==> src/rtl/evm_booth_arbiter.sv <==
// Round-robin arbiter that lets polling booths take turns driving a single EVM ballot.
// Every output is decoded from the registered state, so nothing combinational reaches the EVM.
module evm_booth_arbiter #(
  parameter int NUM_BOOTHS = 4,
  parameter int TIMEOUT    = 100
) (
  input  logic                    clk,
  input  logic                    rst,
  input  logic                    session_open,
  input  logic [NUM_BOOTHS-1:0]   booth_req,
  input  logic [2*NUM_BOOTHS-1:0] booth_vote,
  output logic [NUM_BOOTHS-1:0]   booth_grant,
  output logic [NUM_BOOTHS-1:0]   booth_ack,
  output logic [NUM_BOOTHS-1:0]   booth_reject,
  output logic                    evm_candidate_ready,
  output logic                    evm_vote_1,
  output logic                    evm_vote_2,
  output logic                    evm_vote_3,
  input  logic                    evm_voting_in_progress,
  input  logic                    evm_voting_done,
  output logic [7:0]              votes_cast,
  output logic                    busy
);

  localparam int IW = $clog2(NUM_BOOTHS);

  typedef enum logic [2:0] {
    S_IDLE, S_ARBITRATE, S_READY, S_WAIT_PROGRESS,
    S_WAIT_VOTE, S_DRIVE_VOTE, S_RELEASE, S_CLOSED
  } state_t;

  state_t        state;
  logic [IW-1:0] ptr;
  logic [IW-1:0] winner;
  logic [IW-1:0] rr_pick;
  logic [6:0]    timer;
  logic [1:0]    code;
  logic [1:0]    winner_code;
  logic          acked;
  logic          winner_req;

  // Scan from the highest offset down so the booth closest to the pointer wins.
  always_comb begin
    rr_pick = ptr;
    for (int i = NUM_BOOTHS - 1; i >= 0; i--) begin
      if (booth_req[IW'(ptr + IW'(i))]) rr_pick = IW'(ptr + IW'(i));
    end
  end

  assign winner_code = booth_vote[{winner, 1'b0} +: 2];
  assign winner_req  = booth_req[winner];

  always_ff @(posedge clk or negedge rst) begin
    if (!rst) begin
      state      <= S_IDLE;
      ptr        <= '0;
      winner     <= '0;
      timer      <= '0;
      code       <= '0;
      acked      <= 1'b0;
      votes_cast <= '0;
    end else begin
      // The ack/reject pulse is already visible in RELEASE, so its bookkeeping is never skipped.
      if (state == S_RELEASE) begin
        ptr <= winner + 1'b1;
        if (acked && votes_cast != 8'hFF) votes_cast <= votes_cast + 8'd1;
      end

      if (!session_open) begin
        state <= S_IDLE;
      end else if (evm_voting_done && state != S_IDLE) begin
        state <= S_CLOSED;
      end else begin
        case (state)
          S_IDLE: begin
            state      <= S_ARBITRATE;
            votes_cast <= '0;
            ptr        <= '0;
          end
          S_ARBITRATE: begin
            if (|booth_req) begin
              winner <= rr_pick;
              state  <= S_READY;
            end
          end
          S_READY: begin
            if (!winner_req) begin
              ptr   <= winner + 1'b1;
              state <= S_ARBITRATE;
            end else begin
              timer <= '0;
              state <= S_WAIT_PROGRESS;
            end
          end
          S_WAIT_PROGRESS: begin
            if (!winner_req) begin
              ptr   <= winner + 1'b1;
              state <= S_ARBITRATE;
            end else if (evm_voting_in_progress) begin
              state <= S_WAIT_VOTE;
            end
          end
          S_WAIT_VOTE: begin
            if (!winner_req) begin
              ptr   <= winner + 1'b1;
              state <= S_ARBITRATE;
            end else if (winner_code != 2'b00) begin
              code  <= winner_code;
              state <= S_DRIVE_VOTE;
            end else begin
              timer <= timer + 7'd1;
              if (timer == 7'(TIMEOUT - 1)) begin
                acked <= 1'b0;
                state <= S_RELEASE;
              end
            end
          end
          S_DRIVE_VOTE: begin
            acked <= 1'b1;
            state <= S_RELEASE;
          end
          S_RELEASE: state <= S_ARBITRATE;
          S_CLOSED:  state <= S_CLOSED;
          default:   state <= S_IDLE;
        endcase
      end
    end
  end

  logic holding;
  assign holding = state inside {S_READY, S_WAIT_PROGRESS, S_WAIT_VOTE, S_DRIVE_VOTE};

  assign booth_grant         = holding ? (NUM_BOOTHS'(1) << winner) : '0;
  assign booth_ack           = (state == S_RELEASE && acked) ? (NUM_BOOTHS'(1) << winner) : '0;
  assign booth_reject        = (state == S_RELEASE && !acked) ? (NUM_BOOTHS'(1) << winner) : '0;
  assign evm_candidate_ready = (state == S_READY);
  assign evm_vote_1          = (state == S_DRIVE_VOTE) && (code == 2'd1);
  assign evm_vote_2          = (state == S_DRIVE_VOTE) && (code == 2'd2);
  assign evm_vote_3          = (state == S_DRIVE_VOTE) && (code == 2'd3);
  assign busy                = (state != S_IDLE) && (state != S_CLOSED);

endmodule

==> config.mk <==
export PLATFORM = ihp-sg13g2
export DESIGN_NAME = evm_booth_arbiter
export DESIGN_NICKNAME = d
export VERILOG_FILES = /design/src/rtl/evm_booth_arbiter.sv
export SDC_FILE = /design/constraint.sdc
export NUM_CORES = 1
export LEC_CHECK = 0
export ABC_CLOCK_PERIOD_IN_PS = 1800
export BUFFER_PORTS_ARGS = -buffer_cell sg13g2_buf_2
export CORE_MARGIN = 20
export CORE_UTILIZATION = 49
export DETAILED_ROUTE_END_ITERATION = 10
export PLACE_DENSITY_LB_ADDON = 0.08
export SYNTH_ARGS = -nofsm -noshare
export SYNTH_HDL_FRONTEND = slang
export SYNTH_SLANG_ARGS = --single-unit
==> constraint.sdc <==
create_clock -name clk -period 1.8 [get_ports clk]
set_input_delay 0.18 -clock clk [delete_from_list [all_inputs] [get_ports clk]]
set_output_delay 0.18 -clock clk [all_outputs]
set_load 0.02 [all_outputs]
==> flow_summary.ini, run 1 <==
[outcome]
run_status = finished, final reports clean

[floorplan]
num_io_pins = 42
die_area_sq_um = 14700
die_w_um = 121
num_rows = 20
coreArea_sq_um = 6100
initial_core_util_pct = 53.1
die_h_um = 121
tap_cells = 0

[drt]
wire_per_inst_um = 23.4
drc = 0
drtIter0Drc = 121
vias = 1717
drtAntennaViolNets = 0
drt-metal2-wl_um = 3400
metal4_length_um = 177
wl_metal3_um = 2960
via_per_inst = 6.15
totalWireLength_um = 6540
firstDrtPassIters = 4

[global_routing]
grt_usage_pct = 6.49
grt_pass1_wl_um = 10800
grt_pass1_vias = 1741
grt_max_degree = 9
grt_overflow = 0
antenna_found_initial = 0

[cts]
numClockSinks = 25
clock_latency_ns = 0.19
cts_buffers = 5
cts_tree = built
cts-resized-gates = 0
ctsRootBufferMaster = buf_4
cts_hold_buf = 0
cts.htree.levels = 2
clk_pin_slew_ns = 0.05
cts_buffer_depth = 2
postCtsSetupBuffers = 0

[sta]
drv_fanout = 0
rsz0062_at_grt = false
period_minus_slack_ns = 1.42
worstMarginPinSlew_ns = 0.277
finalHoldViolCount = 0
drv_slew = 0
relSlewSlack_pct = 88.9
final-setup-viol-count = 0
max_clock_freq_ghz = 0.702
fin_worst_skew_ns = 0.00421
finalCritPeriodShare_pct = 79.2
fin_tns_setup_ns = 0

[pwr]
ir_worst_vdd_uv = 3550
p_sw_share_pct = 28.9
switching_power_mw = 0.507
power_frac_seq_pct = 57.2
power_density_nw_per_um2 = 483
leakage_nw = 166
p_int_mw = 1.24
pwr-share-clk_pct = 13.2
comb_power_share_pct = 29.6

[hold_path]
hp-class = input port to async pin

[synthesis]
synth_ff_type = dfrbpq_1
synth_mux_area_share_pct = 5.83
syn_nets = 246
synth.cell_area_sq_um = 3240
yosys.area_share.simple_pct = 28.8
synthCells = 229
yosysWarnings = 1
syn_avg_cell_area_sq_um = 14.1
synth_xor_area_share_pct = 2.24
synth_compound_area_share_pct = 16.2
synth-seq-cells = 25
synth_cell_types = 34
synth_comb_area_leader = simple AND/OR/NAND/NOR gates
yosysSeqAreaShare_pct = 37.9

[worst_setup_path]
crit_arrival_ns = 1.24
rr_worst_depth = 6
crit_required_ns = 1.62
crit_fanout = 8
cp-end-kind = output pin
r2r_slack_ns = 0.40
critPathLaunchType = flip-flop
path_class = flip-flop to output pin

[finish]
final_common_cell = buf_2
layoutNonFillerInstCount = 279
antennaDiodeCount = 0
final_nets = 295
syn2layout_area_growth_pct = 12.1
final_cell_mix = 41 x buf_2, 28 x inv_1, 25 x dfrbpq_1
drive_gt1_share_pct = 18.3

[placement]
place_hpwl_um = 5200
io_buffers = 41
placed_cells = 271
place_congestion = 0.513

[job]
cap_viol_max_count = 0
cell usage after synthesis (all sizes together) (5+ instances only):
cell type	instances	area, sq um
xnor2	5	72.6
dfrbpq	25	1220
o21ai	16	145
inv	25	136
nand3	10	90.7
nor2	24	178
buf	11	156
nor3	17	161
nor4	7	87.1
nand2b	7	68.9
a22oi	5	54.2
nand2	22	160
a21oi	18	163
a21o	7	88.9
a221oi	5	72.6
per-stage QoR:
stage                     setup WS, ns  total power, mW  hold WS [ns]  utilization (%)  cell area (sq um)
after floorplan                  0.540             1.43         0.262                -               3240
after global placement           0.434             1.52         0.284             58.0               3540
after detailed placement         0.396             1.53         0.292             58.0               3540
after CTS                        0.363             1.76         0.180             59.5               3630
after global routing             0.251             1.85         0.179             59.5               3630
final                            0.375             1.75         0.189             59.5               3630
power groups by stage:
stage / combinational [mW] / clock [mW] / sequential (mW)
5_1_grt: 0.575 / 0.265 / 1.01
3_5_place_dp: 0.513 / 0 / 1.01
2_1_floorplan: 0.453 / 0 / 0.978
6_report: 0.518 / 0.232 / 1.00
4_1_cts: 0.516 / 0.242 / 1.00
3_3_place_gp: 0.510 / 0 / 1.01
cells by family after synthesis:
group / count (synthesis)
multiplexers: 7
buffers and inverters: 36
flip-flops: 25
AND/OR/NAND/NOR: 105
XOR/XNOR: 5
AO/OA/AOI/OAI: 51
worst max-delay path: stages, from the launching register on:
cell and delay (ns):
dfrbpq_1 0.27, buf_1 0.15, nor2b_1 0.14, nand3_1 0.21, nor3_1 0.13, buf_2 0.14
cell type report:
| class | count | area [sq um] |
|---|---|---|
| flip-flops and latches | 25 | 1220 |
| fillers | 347 | 2470 |
| clock inverters | 3 | 16.3 |
| clock buffers | 5 | 72.6 |
| multi-input cells | 168 | 1720 |
| repair buffers | 53 | 459 |
| inverters | 25 | 136 |
sequential cells by signal, summed over array words and instances (netlist names):
name and count:
state 3, timer 7, acked 1, winner 2, code 2, ptr 2, votes_cast 8
metal layers:
layer,GRT usage [%],share of wire [%]
Metal2,16.2,52
Metal3,10.4,45
Metal4,0.0329,2.7
Metal5,0,0
path summary, 6_finish.rpt:
kind                                        from                 endpoint
setup / recovery            state[2]$_DFFE_PN0P_             booth_ack[0]
hold / removal                               rst      code[1]$_DFFE_PN0P_
setup reg to reg           winner[0]$_DFFE_PN0P_     timer[3]$_DFFE_PN0P_
hold reg to reg                 ptr[0]$_DFF_PN0_         ptr[0]$_DFF_PN0_
max in group asynchronous                    rst  votes_cast[3]$_DFF_PN0_
min in group clk                 evm_voting_done     state[2]$_DFFE_PN0P_
(Power assumes the default switching activity.)
==> run 2: changes to the inputs <==
--- a/config.mk
+++ b/config.mk
@@ -5,7 +5,8 @@
 export SDC_FILE = /design/constraint.sdc
 export NUM_CORES = 1
 export LEC_CHECK = 0
-export ABC_CLOCK_PERIOD_IN_PS = 1800
+export ABC_AREA = 1
+export ABC_CLOCK_PERIOD_IN_PS = 1200
 export BUFFER_PORTS_ARGS = -buffer_cell sg13g2_buf_2
 export CORE_MARGIN = 20
 export CORE_UTILIZATION = 49
==> constraint.sdc (replaced) <==
create_clock -name clk -period 1.2 [get_ports clk]
set_input_delay 0.12 -clock clk [delete_from_list [all_inputs] [get_ports clk]]
set_output_delay 0.12 -clock clk [all_outputs]
set_load 0.02 [all_outputs]
==> run 2 against run 1 <==
The run now ends with negative setup slack unresolved. Cell count up 47%. Register-to-register slack worse by 0.46 ns. Critical endpoint is now code[1]$_DFFE_PN0P_. Via count up 30%. Global-route usage up 0.64 points. Sequential cell count unchanged. Sequential power up 47%. Total power up 100%. Critical path depth up 7. Final area up 28%. Synthesized cell count up 34%. First-iteration DRC count up 27%. Hold slack worse by 0.044 ns.
==> flow_summary.ini, run 2 <==
[outcome]
run_status = finished with violations
violations = negative setup slack

[synthesis]
yosys.cell_count.top_type = nand2_1
synthCells = 306
synth_area_leader_cell = dfrbpq_1
synth_top_area_share_pct = 34.4
syn_nets = 323
yosysWarnings = 1
yosysSeqAreaShare_pct = 34.4
syn_avg_cell_area_sq_um = 11.6
synth_ff_type = dfrbpq_1
synth.cells.most_frequent = 84 x nand2_1, 46 x nor2_1, 33 x inv_1
synth.cell_area_sq_um = 3560
synth_cell_types = 27
netlist_top_cells_area = dfrbpq_1 34%, nand2_1 17%, nor2_1 9.4%
synth-seq-cells = 25

[pwr]
comb_power_share_pct = 48.2
p_int_mw = 2.23
finalPower_mw = 3.54
switching_power_mw = 1.30
power_frac_seq_pct = 41.5
p_sw_share_pct = 36.9
ir_worst_vdd_uv = 12200
leakage_nw = 153
pwr-share-clk_pct = 10.3
power_density_nw_per_um2 = 761

[finish]
largest_reg_flops = 8
drive_gt1_share_pct = 27.6
multi_input_area_sq_um = 2140
final_common_cell = nand2_1
top_regs = votes_cast: 8 flops, timer: 7 flops, state: 3 flops
top_register = votes_cast
final_cell_mix = 74 x nand2_1, 46 x buf_1, 42 x buf_2
antennaDiodeCount = 0
syn2layout_area_growth_pct = 30.6
final_area_sq_um = 4650
fillCellCount = 384
final_nets = 425
seqCellArea_sq_um = 1230

[placement]
place_congestion = 0.537
io_buffers = 41
place_hpwl_um = 6210
placed_cell_area_sq_um = 4110

[cts]
cts_buffers = 5
cts_hold_buf = 0
cts_tree = built
cts.htree.levels = 2
ctsRootBufferMaster = buf_4
numClockSinks = 25
cts_buffer_depth = 2
clk_pin_slew_ns = 0.05
clock_latency_ns = 0.20

[sta]
max_clock_freq_ghz = 0.793
finalHoldViolCount = 0
drv_slew = 0
final-setup-viol-count = 7
worstMarginPinSlew_ns = 0.260
fin_worst_skew_ns = 0.00886
drv_fanout = 0
period_minus_slack_ns = 1.26
fin_tns_setup_ns = -0.272
rsz0062_at_grt = true
fin_ws_ns = -0.0610
relSlewSlack_pct = 89.6
finalCritPeriodShare_pct = 105

[drt]
wl_metal3_um = 3730
vias = 2225
drtAntennaViolNets = 0
drc = 0
top_layer = Metal4
drtIter0Drc = 154
metal4_length_um = 205
wire_per_inst_um = 20.1
drt-metal2-wl_um = 4270
totalWireLength_um = 8200
via_per_inst = 5.44
firstDrtPassIters = 4

[global_routing]
grt_max_degree = 9
grt_pass1_wl_um = 13000
grt_usage_pct = 7.14
grt_pass1_vias = 2274
antenna_found_initial = 0
grt_overflow = 0

[worst_setup_path]
crit_fanout = 8
crit_path_frequent_cell = nor2_2
crit_arrival_ns = 1.34
path_cells = buf_8 > inv_8 > nor2_2 > nand2_2 > nand2_2 > nor2_2 > buf_2 > nor2_2 > buf_1 > nand3_1 > buf_4 > o21ai_1
cp-end-kind = flip-flop
slowest_stage = dfrbpq_2
critPathLaunchType = flip-flop
path_class = flip-flop to flip-flop
slowest_delay_ns = 0.21
crit_required_ns = 1.28

[job]
cap_viol_max_count = 0

[floorplan]
die_w_um = 125
initial_core_util_pct = 52.8
die_h_um = 125
num_rows = 21
die_area_sq_um = 15700
num_io_pins = 42
coreArea_sq_um = 6740
tap_cells = 0

[hold_path]
hp-class = input port to async pin
-- run 2: cell count changes after synthesis, moves of 6 or more --
cell	previous run	this run
nor3_1	16	24
nand2_1	22	84
inv_1	25	33
a21o_1	7	1
nor2b_1	4	10
nor2_1	23	46
-- run 2: area by class of cell --
cell class | count | share of cell area, %
Clock buffer | 5 | 1.56
Multi-Input combinational cell | 240 | 46.0
Timing Repair Buffer | 100 | 20.7
Inverter | 36 | 4.88
Clock inverter | 3 | 0.351
Sequential cell | 25 | 26.6
-- run 2: timing repair --
action | 4_1_cts | 5_1_grt
setup buffers | 17 | 10
setup endpoints to repair | 23 | 35
pin swaps | 6 | 12
resized for setup | 13 | 41
-- run 2: worst max-delay path: cells and delay by family, from the launching register on --
kind / cells / cell delay (ns)
AO/OA/AOI/OAI: 1 / 0.08
flip-flops: 1 / 0.21
AND/OR/NAND/NOR: 6 / 0.43
buffers and inverters: 5 / 0.42
-- run 2: final timing paths --
check / from / to / slack [ns] / depth (start not counted)
max in group asynchronous: rst / votes_cast[0]$_DFF_PN0_ / 0.72 / 2
hold reg to reg: votes_cast[6]$_DFF_PN0_ / votes_cast[6]$_DFF_PN0_ / 0.31 / 2
min in group clk: session_open / state[1]$_DFFE_PN0P_ / 0.22 / 5
setup / recovery: winner[0]$_DFFE_PN0P_ / code[1]$_DFFE_PN0P_ / -0.06 / 12
hold / removal: rst / timer[6]$_DFFE_PN0P_ / 0.15 / 1
setup reg to reg: winner[0]$_DFFE_PN0P_ / code[1]$_DFFE_PN0P_ / -0.06 / 12
-- run 2: cell families after synthesis --
logic type | Yosys count | share of synthesized area, %
and+or+nand+nor | 208 | 47.4
buffers and inverters | 41 | 9.28
AOI/OAI and AO/OA | 29 | 7.65
DFF | 25 | 34.4
xor gates and xnor gates | 3 | 1.22
-- run 2: through the flow --
| stage | utilization [%] | instances | worst slack, ns | hold WS [ns] |
|---|---|---|---|---|
| finish | 68.9 | 409 | -0.0610 | 0.146 |
| global route | 68.9 | 409 | -0.157 | 0.140 |
| CTS | 64.6 | 402 | -0.00447 | 0.146 |
| detailed placement | 60.9 | 377 | -0.0646 | 0.296 |
| global placement | 60.9 | 377 | -0.0220 | 0.287 |
| floorplan | - | 306 | 0.0401 | 0.217 |
-- run 2: layer usage --
layer	GRT usage [%]	up-vias
Metal1	-	1202
Metal2	17.0	986
Metal3	11.7	37
Metal4	0.510	0
Metal5	0	-
-- run 2: power groups by stage --
stage	clock network, mW	logic [mW]	registers, mW
finish	0.364	1.71	1.47
global route	0.397	1.89	1.49
CTS	0.370	1.50	1.45
detailed placement	0	1.36	1.46
global placement	0	1.35	1.46
floorplan	0	1.03	1.44
==> run 3: changes to the inputs <==
--- a/config.mk
+++ b/config.mk
@@ -6,10 +6,11 @@
 export NUM_CORES = 1
 export LEC_CHECK = 0
 export ABC_AREA = 1
-export ABC_CLOCK_PERIOD_IN_PS = 1200
+export ABC_CLOCK_PERIOD_IN_PS = 1400
 export BUFFER_PORTS_ARGS = -buffer_cell sg13g2_buf_2
 export CORE_MARGIN = 20
 export CORE_UTILIZATION = 49
+export CTS_BUF_LIST = sg13g2_buf_8
 export DETAILED_ROUTE_END_ITERATION = 10
 export PLACE_DENSITY_LB_ADDON = 0.08
 export SYNTH_ARGS = -nofsm -noshare
==> constraint.sdc (replaced) <==
create_clock -name clk -period 1.4 [get_ports clk]
set_input_delay 0.14 -clock clk [delete_from_list [all_inputs] [get_ports clk]]
set_output_delay 0.14 -clock clk [all_outputs]
set_load 0.02 [all_outputs]
==> run 3 against run 2 <==
The flow now finishes without violations. Sequential power fell by 14%. Register-to-register slack improved by 0.19 ns. Non-clock buffer count fell by 41. Count of clock-buffer cells in the layout did not move. First-iteration DRC count fell by 45%. Total power fell by 20%. Die area did not move. Clock skew fell by 0.0068 ns. Hold slack improved by 0.061 ns. Via count fell by 7.6%. Clock power rose by 26%. Critical endpoint is now timer[3]$_DFFE_PN0P_.
==> flow_summary.ini, run 3 (same netlist as run 2, synthesis figures left out) <==
[finish]
final_nets = 384
antennaDiodeCount = 0
syn2layout_area_growth_pct = 15.8
top_regs = votes_cast: 8 flops, timer: 7 flops, state: 3 flops
top_register = votes_cast
layoutNonFillerInstCount = 368
final_cell_mix = 82 x nand2_1, 45 x nor2_1, 43 x buf_2
final_common_cell = nand2_1
largest_reg_flops = 8
drive_gt1_share_pct = 18.5

[drt]
drtIter0Drc = 85
drtAntennaViolNets = 0
totalWireLength_um = 7340
drc = 0
via_per_inst = 5.59
firstDrtPassIters = 4
vias = 2057
wire_per_inst_um = 20.0

[sta]
drv_fanout = 0
fin_tns_setup_ns = 0
relSlewSlack_pct = 90.0
finalHoldViolCount = 0
final-setup-viol-count = 0
worstMarginPinSlew_ns = 0.251
drv_slew = 0
max_clock_freq_ghz = 0.785
rsz0062_at_grt = false
finalCritPeriodShare_pct = 91.0
period_minus_slack_ns = 1.27
fin_worst_skew_ns = 0.00208

[floorplan]
die_w_um = 125
die_area_sq_um = 15700
tap_cells = 0
coreArea_sq_um = 6740
num_io_pins = 42
initial_core_util_pct = 52.8
num_rows = 21
die_h_um = 125

[worst_setup_path]
crit_arrival_ns = 1.30
r2r-start = winner[0]$_DFFE_PN0P_
crit_required_ns = 1.42
slowest_stage = dfrbpq_1
path_class = flip-flop to flip-flop
path_cells = buf_8 > inv_8 > nor2_2 > nand2_2 > nand2_2 > nor2_2 > inv_4 > nand3_1 > nand2_2 > buf_1 > nand4_1 > nand2_1
critPathLaunchType = flip-flop
rr_worst_depth = 12
slowest_delay_ns = 0.22
crit_fanout = 8
crit_path_frequent_cell = nand2_2
reg2reg_to = timer[3]$_DFFE_PN0P_
cp-end-kind = flip-flop
r2r_slack_ns = 0.13

[global_routing]
grt_pass1_wl_um = 12100
grt_pass1_vias = 2130
antenna_found_initial = 0
grt_usage_pct = 6.59
grt_overflow = 0
grt_max_degree = 9

[pwr]
switching_power_mw = 0.996
comb_power_share_pct = 38.6
p_int_mw = 1.82
finalPower_mw = 2.82
power_frac_seq_pct = 45.1
ir_worst_vdd_uv = 7270
p_sw_share_pct = 35.3
pwr-share-clk_pct = 16.3
power_density_nw_per_um2 = 685
leakage_nw = 181

[cts]
clk_pin_slew_ns = 0.03
cts.htree.levels = 2
cts_tree = built
clock_latency_ns = 0.14
cts_buffers = 5
numClockSinks = 25
ctsRootBufferMaster = buf_8
cts_buffer_depth = 2

[placement]
place_hpwl_um = 6020
placed_cells = 358
io_buffers = 41
place_congestion = 0.545

[outcome]
run_status = finished, final reports clean

[job]
cap_viol_max_count = 0

[hold_path]
hp-class = input port to async pin
==> run 3: critical path: cells and delay by family, from the launching register on <==
kind,cells,cell delay [ns]
flip-flops,1,0.22
buffers and inverters,4,0.29
AND/OR/NAND/NOR,8,0.62
==> run 3: how the worst max path moves through the flow <==
stage | from | end | slack [ns] | cells past startpoint
final | winner[0]$_DFFE_PN0P_ | timer[3]$_DFFE_PN0P_ | 0.13 | 12
after global routing | state[0]$_DFFE_PN0P_ | votes_cast[4]$_DFF_PN0_ | 0.03 | 9
after CTS | winner[1]$_DFFE_PN0P_ | timer[2]$_DFFE_PN0P_ | 0.07 | 11
after detailed placement | winner[1]$_DFFE_PN0P_ | timer[2]$_DFFE_PN0P_ | 0.08 | 11
after global placement | winner[0]$_DFFE_PN0P_ | timer[0]$_DFFE_PN0P_ | 0.09 | 12
after floorplan | state[1]$_DFFE_PN0P_ | timer[0]$_DFFE_PN0P_ | 0.16 | 9
==> run 3: area by class of cell <==
cell class                 instances  area [sq um]
clock inverter                     3          16.3
multi-input combinational        240          2020
timing repair buffer              59           523
inverter                          36           216
sequential                        25          1230
fill                             392          2620
clock buffer                       5           118
==> run 3: power groups by stage <==
stage	combinational (mW)	clock [mW]	sequential (mW)
final	1.09	0.459	1.27
after global routing	1.22	0.491	1.29
after floorplan	0.884	0	1.23
after detailed placement	1.05	0	1.28
after CTS	1.06	0.469	1.27
after global placement	1.05	0	1.28
==> run 3: what timing repair did <==
item | in CTS | in global routing
hold buffers | 0 | 0
setup buffers | 0 | 2
gates resized for setup | 0 | 6
endpoints found under the setup margin | 0 | 14
==> run 3: per-layer routing <==
metal,up-vias,GRT usage (%),wire length [um]
Metal3,24,11.6,3570
Metal1,1113,-,-
Metal2,920,15.2,3630
Metal5,-,0,0
Metal4,0,0,147
==> run 3: through the flow <==
| stage | util, % | hold WS, ns | cell area [sq um] | setup slack (ns) |
|---|---|---|---|---|
| floorplan | - | 0.237 | 3560 | 0.161 |
| global placement | 58.6 | 0.287 | 3950 | 0.0911 |
| detailed placement | 58.6 | 0.297 | 3950 | 0.0772 |
| CTS | 60.6 | 0.203 | 4080 | 0.0695 |
| global route | 61.1 | 0.207 | 4120 | 0.0327 |
| finish | 61.1 | 0.206 | 4120 | 0.126 |
